$ cat config.mk
export PLATFORM = asap7
export DESIGN_NAME = fetch_sequencer
export DESIGN_NICKNAME = d
export VERILOG_FILES = /design/src/rtl/fetch_sequencer.sv
export SDC_FILE = /design/constraint.sdc
export NUM_CORES = 1
export LEC_CHECK = 0
export ABC_AREA = 1
export BUFFER_PORTS_ARGS = -buffer_cell BUFx2_ASAP7_75t_R
export CORE_MARGIN = 0.5
export CORE_UTILIZATION = 30
export CORNER = TC
export DETAILED_ROUTE_END_ITERATION = 7
export SLEW_MARGIN = 20
export SYNTH_ARGS = -nofsm -noshare
export SYNTH_HDL_FRONTEND = slang
export SYNTH_SLANG_ARGS = --single-unit
$ cat constraint.sdc
# times in ps, capacitances in fF
create_clock -name clk -period 275 [get_ports clk]
set_clock_uncertainty 5 [all_clocks]
set_input_delay 27.5 -clock clk [delete_from_list [all_inputs] [get_ports clk]]
set_output_delay 27.5 -clock clk [all_outputs]
set_load 2 [all_outputs]
$ cat src/rtl/fetch_sequencer.sv
// Instruction fetch sequencer: drives the ROM address, buffers fetched words
// in a small prefetch FIFO and hands {pc, instr} pairs to decode.
//
// state | meaning
// RUN   | fetching one word per cycle while the FIFO has room
// FAULT | fetch PC was misaligned or past the ROM; fetching halted
module fetch_sequencer #(
    parameter logic [31:0] RESET_PC   = 32'h0000_0000,
    parameter int          IMEM_BYTES = 1024,
    parameter int          FIFO_DEPTH = 2
) (
    input  logic        clk,
    input  logic        rst,
    output logic [31:0] imem_addr,
    input  logic [31:0] imem_data,
    input  logic        redirect_valid,
    input  logic [31:0] redirect_pc,
    output logic        out_valid,
    input  logic        out_ready,
    output logic [31:0] out_instr,
    output logic [31:0] out_pc,
    output logic        fault,
    output logic [31:0] fault_pc
);

    localparam int          AW      = $clog2(FIFO_DEPTH);
    localparam logic [31:0] LAST_PC = 32'(IMEM_BYTES - 4);
    localparam logic [AW:0] DEPTH_C = (AW + 1)'(FIFO_DEPTH);

    typedef enum logic {
        RUN   = 1'b0,
        FAULT = 1'b1
    } state_t;

    state_t        state;
    state_t        state_nxt;
    logic [31:0]   fetch_pc;
    logic [31:0]   fault_pc_q;
    logic [AW-1:0] rd_ptr;
    logic [AW-1:0] wr_ptr;
    logic [AW:0]   count;
    logic [31:0]   fifo_pc    [FIFO_DEPTH];
    logic [31:0]   fifo_instr [FIFO_DEPTH];

    logic pc_legal;
    logic pop;
    logic push;
    logic fault_set;

    // Full 32-bit range compare so high address bits can never alias into the ROM.
    assign pc_legal  = (fetch_pc[1:0] == 2'b00) && (fetch_pc <= LAST_PC);
    assign pop       = out_valid & out_ready;
    assign push      = (state == RUN) && !redirect_valid && pc_legal &&
                       ((count < DEPTH_C) || pop);
    assign fault_set = (state == RUN) && !redirect_valid && !pc_legal;

    assign imem_addr = fetch_pc;
    assign out_valid = (count != '0);
    assign out_instr = out_valid ? fifo_instr[rd_ptr] : 32'h0;
    assign out_pc    = out_valid ? fifo_pc[rd_ptr]    : 32'h0;
    assign fault     = (state == FAULT);
    assign fault_pc  = fault ? fault_pc_q : 32'h0;

    // State register.
    always_ff @(posedge clk) begin
        if (rst) state <= RUN;
        else     state <= state_nxt;
    end

    // Next state: a redirect always restarts fetching, even out of FAULT.
    always_comb begin
        state_nxt = state;
        if (redirect_valid)  state_nxt = RUN;
        else if (fault_set)  state_nxt = FAULT;
    end

    // Fetch PC, FIFO pointers/occupancy and captured fault address.
    always_ff @(posedge clk) begin
        if (rst) begin
            fetch_pc   <= RESET_PC;
            rd_ptr     <= '0;
            wr_ptr     <= '0;
            count      <= '0;
            fault_pc_q <= 32'h0;
        end else if (redirect_valid) begin
            // Flush wins over any pop presented in the same cycle.
            fetch_pc   <= redirect_pc;
            rd_ptr     <= '0;
            wr_ptr     <= '0;
            count      <= '0;
            fault_pc_q <= 32'h0;
        end else begin
            if (push) begin
                wr_ptr   <= wr_ptr + 1'b1;
                fetch_pc <= fetch_pc + 32'd4;
            end
            if (pop) rd_ptr <= rd_ptr + 1'b1;
            case ({push, pop})
                2'b10:   count <= count + 1'b1;
                2'b01:   count <= count - 1'b1;
                default: count <= count;
            endcase
            if (fault_set) fault_pc_q <= fetch_pc;
        end
    end

    // FIFO storage; contents are qualified by count, so no reset is needed.
    always_ff @(posedge clk) begin
        if (push) begin
            fifo_pc[wr_ptr]    <= fetch_pc;
            fifo_instr[wr_ptr] <= imem_data;
        end
    end

endmodule

==> results of run 1 <==
worst max-delay path, cell delays in order (launching register included):
cell and delay (ps):
DFFHQNx3 77, BUFx6f 31, BUFx16f 25, NAND2x1 12, OA211x2 31, BUFx6f 18
layer usage:
metal / vias to the layer above / GRT usage / share of wire
M7: - / 0 / 0
M6: 0 / 0 / 0
M4: 127 / 0.0322 / 0.080
M5: 0 / 0.0181 / 0.021
M1: 4375 / - / -
M3: 557 / 0.178 / 0.50
M2: 5896 / 0.197 / 0.40
logic make-up (layout without fill, tap and decap cells):
group	after synthesis	count (layout)
AO/OA/AOI/OAI	307	307
XOR/XNOR	4	4
buffers and inverters	219	769
flip-flops	198	198
AND/OR/NAND/NOR	312	313
per-stage QoR:
| step | util | worst slack (ps) | hold WS (ps) | TNS, ps |
|---|---|---|---|---|
| 4_1_cts | 0.445 | -54.3 | 0.387 | -4978 |
| 6_report | 0.457 | -48.1 | 10.4 | -5171 |
| 3_3_place_gp | 0.354 | -13.9 | 48.5 | -1260 |
| 3_5_place_dp | 0.354 | -18.9 | 48.7 | -1559 |
| 5_1_grt | 0.457 | -64.3 | 1.27 | -8362 |
| 2_1_floorplan | - | -27.4 | 29.7 | -1743 |
repair_timing:
item | 4_1_cts | 5_1_grt
cloned | 37 | 4
hold endpoints to repair | 100 | 1
endpoints found under the setup margin | 256 | 285
hold buffers | 242 | 1
setup buffers | 23 | 6
gates resized for setup | 280 | 121
pin swaps | 29 | 44
cell usage in the layout (no fill, tap or decap):
cell type / count
AND2x2: 11
AND2x4: 1
AND3x1: 3
AND4x2: 1
AO21x1: 87
AOI21x1: 55
AOI22x1: 1
BUFx10: 22
BUFx12f: 26
BUFx16f: 4
BUFx2: 354
BUFx24: 2
BUFx3: 113
BUFx4: 1
BUFx4f: 5
BUFx6f: 90
CKINVDCx6p67: 1
DFFHQNx1: 194
DFFHQNx2: 3
DFFHQNx3: 1
INVx1: 125
INVx2: 11
INVx3: 7
INVx4: 3
INVx5: 2
INVx6: 3
NAND2x1: 84
NAND2x2: 92
NAND3x2: 1
NOR2x1: 46
NOR2x2: 68
NOR3x1: 5
NOR3x2: 1
OA211x2: 64
OA21x2: 12
OAI21x1: 88
XOR2x2: 4
final timing paths:
| path | from | endpoint | slack, ps | cells after the start |
|---|---|---|---|---|
| min reg2reg | fifo_pc[1][19]$_DFFE_PP_ | fifo_pc[1][19]$_DFFE_PP_ | 49 | 1 |
| min | redirect_pc[5] | imem_addr[5]$_SDFFE_PP0P_ | 10 | 6 |
| max | flip-flop | out_pc[8] | -48 | 5 |
| max reg2reg | imem_addr[14]$_SDFFE_PP0P_ | fifo_pc[1][8]$_DFFE_PP_ | -32 | 10 |
where the power goes:
group	internal, mW	switching [mW]	leakage [nW]
logic	0.287	0.215	179
registers	1.04	0.106	44.4
clock network	0.402	0.326	8.41
area by class of cell:
| class | count | area (um^2) | share of cell area |
|---|---|---|---|
| Clock buffer | 25 | 5.16 | 0.0252 |
| Clock inverter | 6 | 0.787 | 0.00385 |
| Inverter | 143 | 6.72 | 0.0329 |
| Multi-Input combinational cell | 624 | 71.3 | 0.349 |
| Sequential cell | 198 | 57.8 | 0.283 |
| Tap cell | 156 | 4.55 | 0.0222 |
| Timing Repair Buffer | 592 | 57.8 | 0.283 |
| Timing Repair inverter | 3 | 0.277 | 0.00135 |
flip-flops by register name (all words and copies together), names as in the netlist, named ones only:
register and count:
fifo_pc 64, wr_ptr 1, fault 1, fault_pc_q 32
imem_addr 32, rd_ptr 1, fifo_instr 64, count 2
==> impl_metrics.json, run 1 <==
{
  "status": "complete, but fails checks",
  "violations": "setup timing",
  "final_area_um2": 204,
  "synth.largest_area_cell": "DFFHQNx1",
  "synth_seq_area_share": 0.425,
  "tightest_slew_ps": 127,
  "fmax_mhz": 3100,
  "grt_pass1_vias": 10600,
  "drt_first_pass_iters": 2,
  "ys_async_sr_fraction": 0,
  "synth_common_cells": "DFFHQNx1 (198), INVx1 (138), NAND2x1 (125), NOR2x1 (112), OAI21x1 (88)",
  "fill_cells": 1980,
  "end_kind": "output pin",
  "cts_max_level": 4,
  "drc": 0,
  "synth_comb_area_leader": "compound AO/OA/AOI/OAI gates",
  "antenna_cells": 0,
  "critical_path_class": "reg -> out",
  "avgSynthCellArea_um2": 0.131,
  "antenna_left": 0,
  "die_area_um2": 496,
  "post-place-cells": 1411,
  "crit_required_ps": 243,
  "hold_path.class": "in -> reg",
  "period_share": 1.17,
  "die_y_um": 22.3,
  "place_area_um2": 158,
  "io_buffers": 197,
  "vias_per_cell": 6.27,
  "period_minus_slack_ps": 323,
  "cts.clk_slew.worst_paths_ps": 19,
  "p_leak_nw": 232,
  "drive_above_1_share": 0.568,
  "ys.flop_type": "DFFHQNx1",
  "report.final.slew_viol_count": 0,
  "yosys_warnings": 1,
  "yosysUniqueCellTypes": 27,
  "start_kind": "flip-flop",
  "relSlewSlack": 0.604,
  "fin_cells": 1747,
  "layout_setup_ws_ps": -48.1,
  "cap_violations": 0,
  "num_rows": 78,
  "syn_inst": 1040,
  "start_util": 0.304,
  "yosysTopAreaCellShare": 0.425,
  "hold_viol": 0,
  "power_per_cell_area_nw_per_um2": 11600,
  "syn-cell-area_um2": 136,
  "die_w_um": 22.3,
  "fin_nets": 1647,
  "clk-insertion-delay-late_ps": 96,
  "wl_m3_um": 1770,
  "rsz0062_at_grt": "true",
  "synth_xor_area_frac": 0.00473,
  "hpwl_um": 2130,
  "drt-initial-drc-count": 169,
  "grt_use_total": 0.0874,
  "cts_buffer_depth": 2,
  "peakVddDrop_uv": 5880,
  "core_area_um2": 447,
  "grt_pass1_wl_um": 5450,
  "grt-ovfl-total": 0,
  "clock_sinks": 198,
  "cp.arrival_ps": 291,
  "synth_compound_area_frac": 0.244,
  "wl_m2_um": 1410,
  "numCtsBuffers": 17,
  "io_pins": 198,
  "place_congestion": 0.539,
  "path_max_fanout": 7,
  "wl_m4_um": 284,
  "clockRootBuffer": "BUFx4",
  "synth.area.top_cells": "DFFHQNx1 (43%), NAND2x1 (8.1%), OAI21x1 (7.6%), NOR2x1 (7.2%), AO21x1 (5.6%)",
  "grt_max_degree": 28,
  "syn_nets": 1108,
  "synth-simple-area-share": 0.229,
  "areaGrowthSynthToFinish_pct": 50.6,
  "cts_tree": "done",
  "avgRoutedWirePerCell_um": 2.03,
  "ys_ff_latch": 198,
  "routed_wirelength_um": 3550,
  "total_power_mw": 2.38,
  "synthAdderAreaFrac": 0,
  "yosysMostFrequentCell": "DFFHQNx1",
  "setup_viol": 221,
  "vias": 11000
}
Note: power is estimated with default switching activity, not from simulation.
==> run 2: changes to the inputs <==
- CORE_ASPECT_RATIO: unset -> 1.5
- PLACE_DENSITY: unset -> 0.51
==> run 2 against run 1 <==
Net effect:
- the flow still finishes with violations (setup timing)
- non-clock buffer count is 69 lower
- routed wire length is 4.2% higher
- final cell count is 1.8% lower
- global-route usage is 0.23 points higher
- critical path depth stayed put
- worst setup slack better by 5.8 ps
- register-to-register slack worse by 3 ps
- utilization is 1.2 points lower
- power is 7.8% higher
- count of clock-buffer cells in the layout is 5 lower
- die area is 0.17% higher
- combinational power is 5.4% lower
==> impl_metrics.json, run 2 (synthesized netlist as in run 1, its figures left out) <==
{
  "final_common_cell": "BUFx2",
  "routed_wirelength_um": 3690,
  "peakVddDrop_uv": 6200,
  "timing.reg2reg.setup_slack_ps": -35,
  "io_buffers": 197,
  "hold_path.class": "in -> reg",
  "rsz0062_at_grt": "true",
  "min_path_cells": 5,
  "die_area_um2": 497,
  "cp.arrival_ps": 285,
  "numCtsBuffers": 17,
  "num_rows": 96,
  "most-common-layout-cells": "BUFx2 (293), DFFHQNx1 (194), INVx1 (136), BUFx3 (121), NAND2x1 (102)",
  "start_kind": "flip-flop",
  "p_leak_nw": 224,
  "fill_cells": 2261,
  "min_from": "redirect_pc[4]",
  "start_util": 0.303,
  "whs_ps": 6.22,
  "period_minus_slack_ps": 317,
  "violations": "setup timing",
  "grt_pass1_vias": 10000,
  "antenna_left": 0,
  "reg2reg_from": "imem_addr[19]$_SDFFE_PP0P_",
  "grt_use_total": 0.0897,
  "cts_tree": "done",
  "hpwl_um": 2310,
  "regArea_um2": 57.8,
  "grt-ovfl-total": 0,
  "vias": 10400,
  "period_share": 1.15,
  "crit_required_ps": 243,
  "clk-insertion-delay-late_ps": 82,
  "fmax_mhz": 3150,
  "largestRegisters": "fifo_instr x64, fifo_pc x64",
  "path_max_fanout": 33,
  "critical_path_class": "reg -> out",
  "clock_sinks": 198,
  "drive_above_1_share": 0.510,
  "hold_viol": 0,
  "grt_pass1_wl_um": 5490,
  "core_area_um2": 448,
  "fin_cells": 1716,
  "place_congestion": 0.537,
  "cts_buffer_depth": 2,
  "io_pins": 198,
  "die_y_um": 27.0,
  "fin_nets": 1579,
  "setup_viol": 269,
  "avgRoutedWirePerCell_um": 2.15,
  "hold_end": "imem_addr[4]$_SDFFE_PP0P_",
  "relSlewSlack": 0.524,
  "layout_setup_ws_ps": -42.3,
  "grt_max_degree": 54,
  "vias_per_cell": 6.08,
  "areaGrowthSynthToFinish_pct": 47.1,
  "status": "complete, but fails checks",
  "multi_input_area_um2": 68.6,
  "drc": 0,
  "tightest_slew_ps": 152,
  "antenna_cells": 0,
  "cts_max_level": 4,
  "power_per_cell_area_nw_per_um2": 12800,
  "r2r_end": "fifo_pc[1][9]$_DFFE_PP_",
  "drt-initial-drc-count": 89,
  "setup_tns_ps": -5963,
  "report.final.slew_viol_count": 0,
  "r2r_cells": 11,
  "post-place-cells": 1441,
  "drt_first_pass_iters": 4,
  "end_kind": "output pin",
  "cap_violations": 0,
  "total_power_mw": 2.57,
  "cts.clk_slew.worst_paths_ps": 15,
  "die_w_um": 18.4,
  "clockRootBuffer": "BUFx8"
}
## run 2: changes by cell type in the layout (fill, tap and decap cells not counted), moves of 11 or more
cell	delta
INVx1	+11
NOR2x1	+29
NAND2x1	+18
BUFx6f	-19
NAND2x2	-18
BUFx16f	+16
NOR2x2	-29
BUFx2	-61
BUFx10	-20
## run 2: cell type report
cell class	count	area share
timing repair inverter	4	0.00183
clock inverter	12	0.0131
inverter	143	0.0329
sequential	198	0.290
timing repair buffer	523	0.259
clock buffer	20	0.0316
tap	192	0.0280
multi-input combinational	624	0.344
## run 2: metal layers
layer | global-route usage | up-vias | wire length, um
M7 | 0 | - | 0
M6 | 0 | 0 | 0
M5 | 0.0186 | 0 | 58
M4 | 0.0249 | 71 | 228
M3 | 0.200 | 423 | 1980
M2 | 0.190 | 5696 | 1420
M1 | - | 4237 | -
## run 2: worst max-delay path: stages, from the launching register on
cell,delay (ps)
DFFHQNx3,75
BUFx3,28
BUFx12f,21
NAND2x1,18
OA211x2,27
BUFx2,21
## run 2: timing repair
action                     CTS  global route
gates resized for setup    209           117
pin swaps                   31            33
gates cloned                29            10
hold endpoints to repair    96             0
setup endpoints to repair  279           270
hold buffers               177             0
setup buffers               20            14
## run 2: worst max-delay path by stage
stage,start,to,slack (ps),depth (start not counted)
after floorplan,imem_addr[14]$_SDFFE_PP0P_,fifo_pc[1][8]$_DFFE_PP_,-27,10
after global placement,imem_addr[19]$_SDFFE_PP0P_,fifo_pc[1][7]$_DFFE_PP_,-24,9
after detailed placement,imem_addr[19]$_SDFFE_PP0P_,fifo_instr[0][26]$_DFFE_PP_,-24,9
after CTS,count[1]$_SDFFE_PP0P_,out_pc[22],-41,6
after global routing,count[1]$_SDFFE_PP0P_,out_instr[31],-51,6
final,flip-flop,out_instr[11],-42,5
## run 2: report_power, final
part | internal (mW) | total (mW) | switching (mW)
Combinational | 0.265 | 0.476 | 0.210
Clock | 0.530 | 0.946 | 0.416
Sequential | 1.05 | 1.14 | 0.0977
Total | 1.84 | 2.57 | 0.724
## run 2: stage by stage
| step | area [um^2] | setup slack [ps] | util |
|---|---|---|---|
| after floorplan | 137 | -27.4 | - |
| after global placement | 159 | -23.8 | 0.354 |
| after detailed placement | 159 | -23.7 | 0.354 |
| after CTS | 193 | -40.9 | 0.431 |
| after global routing | 200 | -50.9 | 0.446 |
| final | 200 | -42.3 | 0.446 |
